$ cat config.mk
export PLATFORM = ihp-sg13g2
export DESIGN_NAME = chirp_phase_acc_flat
export DESIGN_NICKNAME = d
export VERILOG_FILES = /design/src/rtl/chirp_phase_acc_if.sv /design/src/rtl/chirp_phase_acc.sv /design/src/flat_wrapper.sv
export SDC_FILE = /design/constraint.sdc
export NUM_CORES = 1
export LEC_CHECK = 0
export BUFFER_PORTS_ARGS = -buffer_cell sg13g2_buf_2
export CAP_MARGIN = 20
export CORE_ASPECT_RATIO = 1.75
export CORE_MARGIN = 22
export CORE_UTILIZATION = 45
export DETAILED_ROUTE_END_ITERATION = 10
export GPL_TIMING_DRIVEN = 0
export PLACE_DENSITY = 0.69
export SLEW_MARGIN = 20
export SYNTH_ARGS = -nofsm -noshare
export SYNTH_HDL_FRONTEND = slang
export SYNTH_SLANG_ARGS = --single-unit
$ cat constraint.sdc
create_clock -name clk -period 3.1 [get_ports clk]
set_clock_uncertainty 0.2 [all_clocks]
set_input_delay 0.775 -clock clk [delete_from_list [all_inputs] [get_ports clk]]
set_output_delay 0.775 -clock clk [all_outputs]
set_load 0.1 [all_outputs]
$ cat src/rtl/chirp_phase_acc_if.sv
// Output sample stream of the chirp phase accumulator toward the phase-to-amplitude stage.
interface chirp_phase_acc_if #(
   parameter int WIDTH = 16
);
   logic             out_valid;
   logic             out_ready;
   logic             out_last;
   logic [WIDTH-1:0] phase;

   modport master (
      output out_valid,
      output phase,
      output out_last,
      input  out_ready
   );

   modport slave (
      input  out_valid,
      input  phase,
      input  out_last,
      output out_ready
   );
endinterface

$ cat src/rtl/chirp_phase_acc.sv
// LoRa chirp phase accumulator: phase += freq, freq += slope, one symbol of nsamp samples per start.
// Optional down-chirp support is built when CHIRP_PHASE_ACC_DOWN_EN is defined.
module chirp_phase_acc #(
   parameter int WIDTH = 16,
   parameter int MOD2X = 16384,
   parameter int FMAX  = 4096,
   parameter int CNT_W = 12
) (
   input  logic                    clk,
   input  logic                    rst_n,
   input  logic                    start,
   input  logic signed [WIDTH-1:0] freq0,
   input  logic signed [WIDTH-1:0] slope,
   input  logic [CNT_W-1:0]        nsamp,
   input  logic                    dir,
   output logic                    busy,
   chirp_phase_acc_if.master       out_if
);

   typedef enum logic {
      IDLE = 1'b0,
      RUN  = 1'b1
   } state_t;

   localparam logic signed [WIDTH:0] MOD2X_S    = (WIDTH+1)'(MOD2X);
   localparam logic signed [WIDTH:0] FMAX_S     = (WIDTH+1)'(FMAX);
   localparam logic signed [WIDTH:0] NEG_FMAX_S = -FMAX_S;
   localparam logic signed [WIDTH:0] FMAX2_S    = (WIDTH+1)'(2 * FMAX);

   state_t                  state_reg, state_next;
   logic signed [WIDTH-1:0] ph_reg, ph_next;
   logic signed [WIDTH-1:0] fr_reg, fr_next;
   logic signed [WIDTH-1:0] slp_reg, slp_next;
   logic [CNT_W-1:0]        cnt_reg, cnt_next;

   logic signed [WIDTH:0]   ph_sum, ph_wrap;
   logic signed [WIDTH:0]   fr_sum, fr_wrap;
   logic signed [WIDTH-1:0] slp_load;
   logic                    xfer;
   logic                    last;

   // Sums at WIDTH+1 bits never overflow; one correction step brings them back in range.
   always_comb begin
      ph_sum  = {ph_reg[WIDTH-1], ph_reg} + {fr_reg[WIDTH-1], fr_reg};
      ph_wrap = ph_sum;
      if (ph_sum[WIDTH]) begin
         ph_wrap = ph_sum + MOD2X_S;
      end else if (ph_sum >= MOD2X_S) begin
         ph_wrap = ph_sum - MOD2X_S;
      end

      fr_sum  = {fr_reg[WIDTH-1], fr_reg} + {slp_reg[WIDTH-1], slp_reg};
      fr_wrap = fr_sum;
      if (fr_sum >= FMAX_S) begin
         fr_wrap = fr_sum - FMAX2_S;
      end else if (fr_sum < NEG_FMAX_S) begin
         fr_wrap = fr_sum + FMAX2_S;
      end
   end

`ifdef CHIRP_PHASE_ACC_DOWN_EN
   // Negate at WIDTH+1 bits so that -(-FMAX) is representable before truncation.
   always_comb begin
      slp_load = slope;
      if (dir) begin
         slp_load = WIDTH'(-{slope[WIDTH-1], slope});
      end
   end
`else
   logic unused_dir;
   assign unused_dir = dir;
   assign slp_load   = slope;
`endif

   assign xfer = (state_reg == RUN) && out_if.out_ready;
   assign last = (cnt_reg == CNT_W'(1));

   always_comb begin
      state_next = state_reg;
      ph_next    = ph_reg;
      fr_next    = fr_reg;
      slp_next   = slp_reg;
      cnt_next   = cnt_reg;
      case (state_reg)
         IDLE: begin
            if (start) begin
               fr_next    = freq0;
               slp_next   = slp_load;
               cnt_next   = nsamp;
               state_next = RUN;
            end
         end
         RUN: begin
            if (xfer) begin
               ph_next  = WIDTH'(ph_wrap);
               fr_next  = WIDTH'(fr_wrap);
               cnt_next = cnt_reg - CNT_W'(1);
               if (last) begin
                  // A start on the final transfer chains the next symbol with no bubble.
                  if (start) begin
                     fr_next  = freq0;
                     slp_next = slp_load;
                     cnt_next = nsamp;
                  end else begin
                     state_next = IDLE;
                  end
               end
            end
         end
         default: state_next = IDLE;
      endcase
   end

   always_ff @(posedge clk) begin
      if (!rst_n) begin
         state_reg <= IDLE;
         ph_reg    <= '0;
         fr_reg    <= '0;
         slp_reg   <= '0;
         cnt_reg   <= '0;
      end else begin
         state_reg <= state_next;
         ph_reg    <= ph_next;
         fr_reg    <= fr_next;
         slp_reg   <= slp_next;
         cnt_reg   <= cnt_next;
      end
   end

   assign out_if.out_valid = (state_reg == RUN);
   assign out_if.phase     = ph_reg;
   assign out_if.out_last  = (state_reg == RUN) && last;
   assign busy             = (state_reg == RUN);

endmodule
$ cat src/flat_wrapper.sv
// flat-port wrapper written by rule: the top's interface ports become plain ports
module chirp_phase_acc_flat 
#(
   parameter int WIDTH = 16,
   parameter int MOD2X = 16384,
   parameter int FMAX  = 4096,
   parameter int CNT_W = 12
)
  (clk, rst_n, start, freq0, slope, nsamp, dir, busy, out_if_out_valid, out_if_phase, out_if_out_last, out_if_out_ready);
  chirp_phase_acc_if #(.WIDTH(WIDTH)) out_if_i ();
  input  logic clk;
  input  logic rst_n;
  input  logic start;
  input  logic signed [WIDTH-1:0] freq0;
  input  logic signed [WIDTH-1:0] slope;
  input  logic [CNT_W-1:0] nsamp;
  input  logic dir;
  output logic busy;
  output wire logic [$bits(out_if_i.out_valid)-1:0] out_if_out_valid;
  output wire logic [$bits(out_if_i.phase)-1:0] out_if_phase;
  output wire logic [$bits(out_if_i.out_last)-1:0] out_if_out_last;
  input wire logic [$bits(out_if_i.out_ready)-1:0] out_if_out_ready;
  assign out_if_out_valid = out_if_i.out_valid;
  assign out_if_phase = out_if_i.phase;
  assign out_if_out_last = out_if_i.out_last;
  assign out_if_i.out_ready = out_if_out_ready;
  chirp_phase_acc #(.WIDTH(WIDTH), .MOD2X(MOD2X), .FMAX(FMAX), .CNT_W(CNT_W)) u_core (.clk(clk), .rst_n(rst_n), .start(start), .freq0(freq0), .slope(slope), .nsamp(nsamp), .dir(dir), .busy(busy), .out_if(out_if_i));
endmodule
-- After elaboration in Yosys (flattened, before gate mapping)
Cells that the tools add are included.
- magnitude comparators: 3
- reductions and logical operators: 5
- bitwise operators: 1
- mux-type cells: 22
- add/sub/neg operators: 7
- equal/unequal tests: 4
- operators with widths (operator ; number):
    16-bit 2-to-1 mux ; 11
    16-bit one-hot mux with 2 select lines ; 2
    12-bit 2-to-1 mux ; 4
    16-bit by 16-bit adder with 17-bit output ; 2
    12-bit one-hot mux with 2 select lines ; 1
    17-bit by 14-bit >= comparator with 1-bit output, second input constant ; 1
    17-bit by 16-bit >= comparator with 1-bit output, second input constant ; 1
    17-bit by 13-bit less-than comparator with 1-bit output, second input constant ; 1
    16-bit by 15-bit adder with 16-bit output, second input constant ; 1
    16-bit adder, second input constant ; 1
    16-bit by 15-bit subtractor with 16-bit output, second input constant ; 1
    16-bit subtractor, second input constant ; 1
    12-bit by 1-bit == test with 1-bit output, second input constant ; 1
    12-bit by 1-bit subtractor with 12-bit output, second input constant ; 1
    2-bit != test, second input constant ; 3
    2-bit AND reduction ; 3
    1-bit 2-to-1 mux ; 3
    1-bit logical AND ; 2
    1-bit one-hot mux with 2 select lines ; 1
    1-bit NOT ; 1
- output and inout bits: 19
- input port bits: 49
- flip-flop bits (word level): 61
- word-level logic and storage cells: 47

-- Depth between registers and ports, before layout
Gate-level depths: netlist of run 1.
- depth in word-level cells: 8
- gate-level depth with buffers: 14
- gate-level depth less buffers: 11

-- Least setup slack after synthesis of run 1
No wires, ideal clock.
- path kind: register to register
- start point: reg u_core.ph_reg[4] (netlist: u_core.out_if.phase[4])
- end point: reg u_core.ph_reg[14] (netlist: u_core.out_if.phase[14])
- library setup time: 0.138 ns
- arrival time: 2.099 ns
- cell stages (with the launch flop): 14
- path buffers: 2
- period minus slack after synthesis: 2.437 ns
- required time: 2.762 ns
- slack: 0.663 ns
- cells stage by stage: dfrbpq_1 buf_4 and2_2 or2_1 a21oi_1 a221oi_1 o21ai_1 a21o_1 a221oi_1 buf_4 mux2_2 nand2_1 nand2_1 a221oi_1
- cells in the longest elaborated chain, start to end: 4
- elaborated cells on any way between the ends: 6
- those cells by class: add/sub (3); order compare (1); mux (2)
- ends and longest elaborated chain (item ; RTL line ; source):
    start: declaration ; chirp_phase_acc.sv:31 ; logic signed [WIDTH-1:0] ph_reg, ph_next;
    start signal: assignment ; chirp_phase_acc.sv:123 ; ph_reg <= ph_next;
    16-bit by 16-bit adder with 17-bit output (*) ; chirp_phase_acc.sv:44 ; ph_sum = {ph_reg[WIDTH-1], ph_reg} + {fr_reg[WIDTH-1], fr_reg};
    16-bit subtractor / 17-bit by 16-bit >= comparator with 1-bit output (equally long branches) ; chirp_phase_acc.sv:49, chirp_phase_acc.sv:48 ;
    16-bit 2-to-1 mux ; chirp_phase_acc.sv:48 ; end else if (ph_sum >= MOD2X_S) begin
    16-bit 2-to-1 mux (*) ; chirp_phase_acc.sv:46 ; if (ph_sum[WIDTH]) begin
Every way passes the cells marked *; elsewhere a longest branch is shown, timed or not.
A chain may end at the register's enable or synchronous reset.

-- Final worst setup path of run 1
- start point: reg u_core.fr_reg[1]
- end point: reg u_core.fr_reg[14]
- cells in the longest elaborated chain, start to end: 8
- elaborated cells on any way between the ends: 11
- those cells by class: add/sub (3); order compare (2); mux (6)
- ends and longest elaborated chain (item ; RTL line ; source):
    start: declaration ; chirp_phase_acc.sv:32 ; logic signed [WIDTH-1:0] fr_reg, fr_next;
    start signal: assignment ; chirp_phase_acc.sv:124 ; fr_reg <= fr_next;
    16-bit by 16-bit adder with 17-bit output (*) ; chirp_phase_acc.sv:52 ; fr_sum = {fr_reg[WIDTH-1], fr_reg} + {slp_reg[WIDTH-1], slp_reg};
    16-bit by 15-bit adder with 16-bit output / 17-bit by 13-bit less-than comparator with 1-bit output (equally long branches) ; chirp_phase_acc.sv:57, chirp_phase_acc.sv:56 ;
    16-bit 2-to-1 mux ; chirp_phase_acc.sv:56 ; end else if (fr_sum < NEG_FMAX_S) begin
    16-bit 2-to-1 mux (*) ; chirp_phase_acc.sv:54 ; if (fr_sum >= FMAX_S) begin
    16-bit 2-to-1 mux ; chirp_phase_acc.sv:100 ; if (start) begin
    16-bit 2-to-1 mux (*) ; chirp_phase_acc.sv:98 ; if (last) begin
    16-bit 2-to-1 mux (*) ; chirp_phase_acc.sv:94 ; if (xfer) begin
    16-bit one-hot mux with 2 select lines (*) ; chirp_phase_acc.sv:84 ; case (state_reg)
Every way passes the cells marked *; elsewhere a longest branch is shown, timed or not. The select of a mux whose other input is x is not followed.

==> results of run 1 <==
==> logic make-up (layout without fill, tap and decap cells) <==
logic type / after synthesis / after routing / share of synthesized area
compound gates: 172 / 172 / 0.188
xor+xnor: 52 / 52 / 0.0810
buf+inv: 89 / 211 / 0.102
flops: 61 / 61 / 0.321
mux: 17 / 17 / 0.0333
other cells: 1 / 61 / 0.000779
simple gates: 297 / 297 / 0.274
==> metal layers <==
metal	part of all wire	GRT usage	routed length [um]
Metal2	0.55	0.265	13100
Metal3	0.36	0.113	8510
Metal5	0.00034	0	8
Metal4	0.092	0.00929	2200
==> power by group <==
group / internal [mW] / switching, mW
clock: 0.774 / 0.307
sequential: 1.13 / 0.0310
combinational: 0.191 / 0.295
==> worst max-delay path by stage <==
stage	end	slack (ps)
global route	u_core.fr_reg[14]	120
global placement	u_core.fr_reg[15]	700
detailed placement	u_core.fr_reg[14]	330
CTS	u_core.fr_reg[14]	320
finish	u_core.fr_reg[14]	300
floorplan	u_core.out_if.phase[14]	660
==> worst max-delay path: stages (launching register included) <==
cell	delay, ps
dfrbpq_1	210
buf_16	90
buf_1	200
nor2_2	100
a221oi_1	300
a221oi_1	190
o21ai_1	130
buf_4	140
o21ai_1	60
nand3_1	90
buf_4	130
buf_1	170
nand4_1	180
o21ai_1	120
a221oi_1	90
and4_1	120
a221oi_1	140
==> per-stage QoR <==
| step | hold slack (ps) | setup slack, ps |
|---|---|---|
| 6_report | 134 | 300 |
| 5_1_grt | 163 | 117 |
| 4_1_cts | 135 | 319 |
| 3_5_place_dp | 122 | 329 |
| 3_3_place_gp | 114 | 701 |
| 2_1_floorplan | 93.6 | 663 |
==> cell type report <==
| type | instances | share of cell area |
|---|---|---|
| multi-input combinational | 538 | 0.472 |
| sequential | 61 | 0.263 |
| timing repair buffer | 102 | 0.0754 |
| buffer | 59 | 0.0689 |
| clock buffer | 17 | 0.0659 |
| tie | 61 | 0.0389 |
| inverter | 30 | 0.0148 |
| clock inverter | 3 | 0.00144 |
==> cells in the mapped netlist, drive strengths merged <==
cell / n
a21o: 13
a21oi: 50
a221oi: 18
a22oi: 27
and2: 42
and4: 5
buf: 58
dfrbpq: 61
dlygate4sd1: 1
inv: 30
mux2: 17
nand2: 53
nand2b: 12
nand3: 29
nand3b: 4
nand4: 4
nor2: 95
nor2b: 7
nor3: 24
nor4: 11
o21ai: 64
or2: 9
or4: 2
tiehi: 1
xnor2: 39
xor2: 13
==> results.py, run 1 <==
metrics = {
    "outcome": {
        "status": "complete, but fails checks",
        "violations": "fanout limit",
    },
    "synth": {
        "syn-cell-area_um2": 9320,
        "ys_warn_count": 1,
        "synth.avg_cell_area_um2": 13.5,
        "seq_area_frac_synth": 0.321,
        "syn-instance-count": 689,
        "yosys.area.top_type": "dfrbpq_1",
        "synth_cell_type_count": 37,
        "synth_top_area_share": 0.321,
        "synth.ff_latch_count": 61,
        "synthTopCellsByArea": "dfrbpq_1, nor2_1, o21ai_1",
    },
    "critical_path": {
        "critPathMaxFanout": 8,
        "r2r_cells": 16,
        "worstPathRequired_ps": 3050,
        "timing.rr.start": "u_core.fr_reg[1]",
        "critical_path_class": "flip-flop to flip-flop",
        "worst_ep_arrival_time_ps": 2750,
        "start_kind": "flip-flop",
        "rr_endpoint": "u_core.fr_reg[14]",
        "crit_start": "u_core.fr_reg[1]",
        "rrSetupSlack_ps": 300,
        "end_kind": "flip-flop",
    },
    "floorplanning": {
        "initial_utilization": 0.455,
        "tap_cells": 0,
        "rows": 50,
        "die_h_um": 234,
        "core-area_um2": 20500,
        "ios": 68,
        "dieWidth_um": 153,
        "dieArea_um2": 35800,
    },
    "min_path": {
        "hp-class": "flip-flop to flip-flop",
        "min_path_cells": 2,
        "hold_start": "u_core.cnt_reg[9]",
        "min_to": "u_core.cnt_reg[9]",
    },
    "global_route": {
        "grt_first_pass_wirelength_mm": 36.1,
        "antenna_found_initial": 0,
        "grt.total_usage": 0.0916,
        "grt_max_degree": 17,
        "grt_pass1_vias": 5088,
        "grt_overflow": 0,
    },
    "final_layout": {
        "multi_input_area_um2": 5370,
        "layout_commonest_cell": "nor2_1",
        "fillCellCount": 1238,
        "final_cell_mix": "nor2_1, buf_1, buf_2",
        "drive_above_1_share": 0.134,
        "seqCellArea_um2": 2990,
        "utilization": 0.555,
        "syn_to_final_growth_pct": 22.1,
        "nets": 919,
        "antennaDiodeCount": 0,
        "fin_area_um2": 11400,
        "final_cells": 871,
    },
    "routing": {
        "viasPerCell": 6.35,
        "initialDrtViolationCount": 422,
        "wire_per_inst_um": 27.3,
        "drt_pass1_iterations": 4,
        "drcViolationCount": 0,
        "routed_wirelength_mm": 23.8,
        "drtAntennaViolNets": 0,
        "num_vias": 5531,
    },
    "power_and_ir_drop": {
        "ir_drop_mv": 4.41,
        "p_total_mw": 2.73,
        "powerDensity_nw_per_um2": 240,
        "power.leakage_nw": 624,
    },
    "timing": {
        "rsz0062_at_grt": "false",
        "hold_viol_final": 0,
        "tightest_slew_ps": 390,
        "slew_headroom": 0.844,
        "slew_violations": 0,
        "fanout_violations": 1,
        "clock.fmax_ghz": 0.357,
        "setup_tns_ps": 0,
        "setup_violations": 0,
        "layout_worst_path_cycle_share": 0.903,
        "post-route-min-period_ps": 2800,
    },
    "clock_tree": {
        "clkTransAtPathRegs_ps": 30,
        "clk_latency_ps": 300,
        "cts_setup_buffers": 0,
        "clock_path_buffers": 2,
        "cts_tree": "done",
        "cts_resized": 0,
        "clock-root-buffer": "buf_8",
        "cts_hold_buf": 0,
        "cts-buffers-inserted": 17,
        "numClockSinks": 61,
        "cts.htree.levels": 4,
    },
    "job": {
        "drv_cap": 0,
    },
    "placement": {
        "dpl.hpwl_mm": 19.5,
        "io_buffers": 65,
        "routabilityCongestion": 0.508,
        "placed_cells": 851,
        "dpl-instance-area_um2": 10600,
    },
}
(Power assumes the default switching activity.)
==> inputs of run 2 (changes only) <==
- CELL_PAD_IN_SITES_DETAIL_PLACEMENT: default -> 0
- CELL_PAD_IN_SITES_GLOBAL_PLACEMENT: default -> 2
- CORE_UTILIZATION: 45 -> 41
- PLACE_DENSITY: 0.69 -> 0.88
- TNS_END_PERCENT: default -> 50
==> run 2 against run 1 <==
Compared with the run above: critical path depth stayed put; register-to-register slack barely moved; critical endpoint unchanged; total power is 0.29% higher; cell count unchanged; the run still ends with fanout limit unresolved.
==> results.py, run 2 (synthesis gave the netlist of run 1 again) <==
metrics = {
    "placement": {
        "dpl.hpwl_mm": 19.9,
        "routabilityCongestion": 0.518,
        "io_buffers": 65,
        "placed_cells": 851,
    },
    "routing": {
        "drtAntennaViolNets": 0,
        "initialDrtViolationCount": 399,
        "drcViolationCount": 0,
        "drt_pass1_iterations": 4,
        "num_vias": 5445,
        "wire_per_inst_um": 28.2,
        "routed_wirelength_mm": 24.5,
        "viasPerCell": 6.25,
    },
    "clock_tree": {
        "cts_resized": 0,
        "clkTransAtPathRegs_ps": 30,
        "clk_latency_ps": 300,
        "cts_tree": "done",
        "numClockSinks": 61,
        "cts_hold_buf": 0,
        "cts_setup_buffers": 0,
        "clock-root-buffer": "buf_8",
        "clock_path_buffers": 2,
        "cts.htree.levels": 4,
        "cts-buffers-inserted": 17,
    },
    "floorplanning": {
        "initial_utilization": 0.417,
        "dieWidth_um": 158,
        "rows": 52,
        "die_h_um": 243,
        "core-area_um2": 22400,
        "dieArea_um2": 38500,
        "tap_cells": 0,
        "ios": 68,
    },
    "power_and_ir_drop": {
        "powerDensity_nw_per_um2": 241,
        "ir_drop_mv": 8.85,
        "power.leakage_nw": 741,
    },
    "timing": {
        "clock.fmax_ghz": 0.358,
        "setup_violations": 0,
        "layout_worst_path_cycle_share": 0.902,
        "hold_viol_final": 0,
        "slew_headroom": 0.854,
        "tightest_slew_ps": 366,
        "setup_tns_ps": 0,
        "fanout_violations": 1,
        "whs_ps": 131,
        "post-route-min-period_ps": 2800,
        "slew_violations": 0,
        "rsz0062_at_grt": "false",
    },
    "final_layout": {
        "antennaDiodeCount": 0,
        "final_cells": 871,
        "drive_above_1_share": 0.134,
        "layout_commonest_cell": "nor2_1",
        "syn_to_final_growth_pct": 22.1,
        "nets": 919,
        "final_cell_mix": "nor2_1, buf_1, buf_2",
    },
    "job": {
        "drv_cap": 0,
    },
    "critical_path": {
        "critPathBufInv": 5,
        "critical_path_class": "flip-flop to flip-flop",
        "end_kind": "flip-flop",
        "worst_ep_arrival_time_ps": 2750,
        "crit_path_max_incr_delay_ps": 320,
        "critPathMaxFanout": 8,
        "start_kind": "flip-flop",
        "worstPathRequired_ps": 3050,
        "crit_family": "compound AO/OA/AOI/OAI gates",
        "critical-path-slowest-cell": "a221oi_1",
        "critical_path.cell_chain": "buf_16, buf_1, nor2_2, a221oi_1, a221oi_1, o21ai_1, buf_4, o21ai_1, nand3_1, buf_4, buf_1, nand4_1, o21ai_1, a221oi_1, and4_1, a221oi_1",
        "cpMostUsedCell": "a221oi_1",
    },
    "outcome": {
        "status": "complete, but fails checks",
        "violations": "fanout limit",
    },
    "min_path": {
        "hp-class": "flip-flop to flip-flop",
    },
    "global_route": {
        "grt_max_degree": 17,
        "grt_pass1_vias": 5109,
        "grt_first_pass_wirelength_mm": 36.9,
        "grt.total_usage": 0.0896,
        "grt_overflow": 0,
        "antenna_found_initial": 0,
    },
}
-- run 2: cell counts in the layout (fill, tap and decap cells not counted) --
No cell type changed its count.
-- run 2: final timing paths --
path / from / end / slack [ps] / cells after the start
max reg2reg: u_core.fr_reg[1] / u_core.fr_reg[14] / 300 / 16
max: u_core.fr_reg[1] / u_core.fr_reg[14] / 300 / 16
min reg2reg: u_core.out_if.phase[6] / u_core.out_if.phase[6] / 130 / 2
min: u_core.out_if.phase[6] / u_core.out_if.phase[6] / 130 / 2
-- run 2: report_power, final --
| group | internal [mW] | switching [mW] | total (mW) |
|---|---|---|---|
| Sequential | 1.13 | 0.0307 | 1.16 |
| Clock | 0.774 | 0.314 | 1.09 |
| Combinational | 0.191 | 0.296 | 0.486 |
-- run 2: worst reg2reg max path, stage by stage (launching register included) --
cell      delay [ps]
dfrbpq_1         210
buf_16            90
buf_1            170
nor2_2            90
a221oi_1         320
a221oi_1         200
o21ai_1          140
buf_4            140
o21ai_1           70
nand3_1           90
buf_4            130
buf_1            170
nand4_1          180
o21ai_1          120
a221oi_1          90
and4_1           110
a221oi_1         140
-- run 2: stage by stage --
step / utilization / worst slack (ps) / total power [mW] / instance area, um2
2_1_floorplan: - / 663 / 1.51 / 9750
3_3_place_gp: 0.463 / 655 / 1.62 / 10300
3_5_place_dp: 0.475 / 350 / 1.65 / 10600
4_1_cts: 0.509 / 321 / 2.75 / 11400
5_1_grt: 0.509 / 84.4 / 2.84 / 11400
6_report: 0.509 / 304 / 2.74 / 11400
-- run 2: layer usage --
metal   GRT usage  vias up  routed length, um
Metal2      0.257     2502              13700
Metal3      0.113      226               9220
Metal5          0        -                  0
Metal1          -     2717                  -
Metal4    0.00608        0               1600
-- run 2: final cells by class --
class,instances,area (um2)
inverters,30,169
repair buffers,102,858
plain buffers,59,784
clock buffers,17,749
fillers,1377,11000
tie cells,61,443
multi-input cells,538,5370
flip-flops and latches,61,2990
clock inverters,3,16.3
==> inputs of run 3 (changes only) <==
- BUFFER_PORTS_ARGS: -buffer_cell sg13g2_buf_2 -> -buffer_cell sg13g2_buf_4
==> run 3 against run 2 <==
Compared with the run above: design area rose by 3.1%; die area did not move; count of clock-buffer cells in the layout did not move; sequential power barely moved; combinational power rose by 3%; critical path depth did not move; wire length fell by 0.64%; via count fell by 1.9%; the flow still finishes with violations (fanout limit); total power rose by 0.63%; worst hold slack got worse by 0.71 ps.
==> results.py, run 3 (synthesis gave the netlist of run 1 again) <==
metrics = {
    "outcome": {
        "status": "complete, but fails checks",
        "violations": "fanout limit",
    },
    "routing": {
        "drtAntennaViolNets": 0,
        "routed_wirelength_mm": 24.4,
        "viasPerCell": 6.13,
        "num_vias": 5339,
        "drcViolationCount": 0,
        "wire_per_inst_um": 28.0,
        "initialDrtViolationCount": 381,
        "drt_pass1_iterations": 4,
    },
    "placement": {
        "dpl-instance-area_um2": 11000,
        "placed_cells": 851,
        "dpl.hpwl_mm": 19.8,
        "io_buffers": 65,
        "routabilityCongestion": 0.502,
    },
    "critical_path": {
        "start_kind": "flip-flop",
        "critPathMaxFanout": 8,
        "worst_ep_arrival_time_ps": 2760,
        "worstPathRequired_ps": 3040,
        "critical_path_class": "flip-flop to flip-flop",
        "end_kind": "flip-flop",
    },
    "clock_tree": {
        "numClockSinks": 61,
        "cts_hold_buf": 0,
        "cts-buffers-inserted": 17,
        "clk_latency_ps": 300,
        "clkTransAtPathRegs_ps": 30,
        "cts_tree": "done",
        "cts_resized": 0,
        "cts_setup_buffers": 0,
        "clock_path_buffers": 2,
        "cts.htree.levels": 4,
        "clock-root-buffer": "buf_8",
    },
    "final_layout": {
        "layout_commonest_cell": "nor2_1",
        "final_cell_mix": "nor2_1, buf_4, buf_1",
        "final_cells": 871,
        "syn_to_final_growth_pct": 25.9,
        "drive_above_1_share": 0.134,
        "nets": 919,
        "antennaDiodeCount": 0,
        "fin_area_um2": 11700,
    },
    "floorplanning": {
        "die_h_um": 243,
        "dieArea_um2": 38500,
        "rows": 52,
        "dieWidth_um": 158,
        "tap_cells": 0,
        "initial_utilization": 0.417,
        "ios": 68,
        "core-area_um2": 22400,
    },
    "timing": {
        "slew_headroom": 0.846,
        "setup_tns_ps": 0,
        "hold_viol_final": 0,
        "clock.fmax_ghz": 0.355,
        "tightest_slew_ps": 386,
        "post-route-min-period_ps": 2820,
        "rsz0062_at_grt": "false",
        "fanout_violations": 1,
        "layout_worst_path_cycle_share": 0.908,
        "setup_violations": 0,
        "slew_violations": 0,
    },
    "global_route": {
        "grt_first_pass_wirelength_mm": 36.6,
        "grt_max_degree": 17,
        "grt.total_usage": 0.0891,
        "grt_pass1_vias": 5174,
        "grt_overflow": 0,
        "antenna_found_initial": 0,
    },
    "power_and_ir_drop": {
        "powerDensity_nw_per_um2": 235,
        "power.leakage_nw": 730,
        "ir_drop_mv": 4.03,
        "p_total_mw": 2.75,
    },
    "job": {
        "drv_cap": 0,
    },
    "min_path": {
        "hp-class": "flip-flop to flip-flop",
    },
}
run 3: stage by stage:
step	hold WS [ps]	utilization	setup slack [ps]
4_1_cts	131	0.525	304
3_5_place_dp	123	0.490	330
2_1_floorplan	93.6	-	663
5_1_grt	151	0.525	44.6
6_report	130	0.525	284
3_3_place_gp	112	0.478	659
run 3: critical path, cell delays in order (launching register included):
cell and delay (ps):
dfrbpq_1 230, buf_16 100, buf_1 150, nand2_1 80, a221oi_1 320, a221oi_1 190, o21ai_1 130, buf_4 140
o21ai_1 60, nand3_1 90, buf_4 130, buf_1 170, nand4_1 180, o21ai_1 120, a221oi_1 90, and4_1 110
a221oi_1 160
run 3: path summary, 6_finish.rpt:
path	end	slack (ps)	depth (start not counted)	from
max	u_core.fr_reg[14]	280	16	u_core.fr_reg[2]
min	u_core.cnt_reg[9]	130	2	u_core.cnt_reg[9]
max reg2reg	u_core.fr_reg[14]	280	16	u_core.fr_reg[2]
min reg2reg	u_core.cnt_reg[9]	130	2	u_core.cnt_reg[9]
run 3: final cells by class:
class	instances	area, um2
repair buffers	102	1210
fillers	1354	10600
plain buffers	59	784
clock inverters	3	16.3
clock buffers	17	749
flip-flops and latches	61	2990
tie cells	61	443
multi-input cells	538	5370
inverters	30	169
run 3: metal layers:
metal,routed length (um),GRT usage,up-vias
Metal1,-,-,2715
Metal2,13500,0.255,2391
Metal3,8940,0.112,229
Metal4,1910,0.00561,4
Metal5,19,0,-
run 3: where the power goes:
part	internal (mW)	switching, mW
Clock	0.774	0.315
Sequential	1.13	0.0310
Combinational	0.207	0.295
Total	2.11	0.641
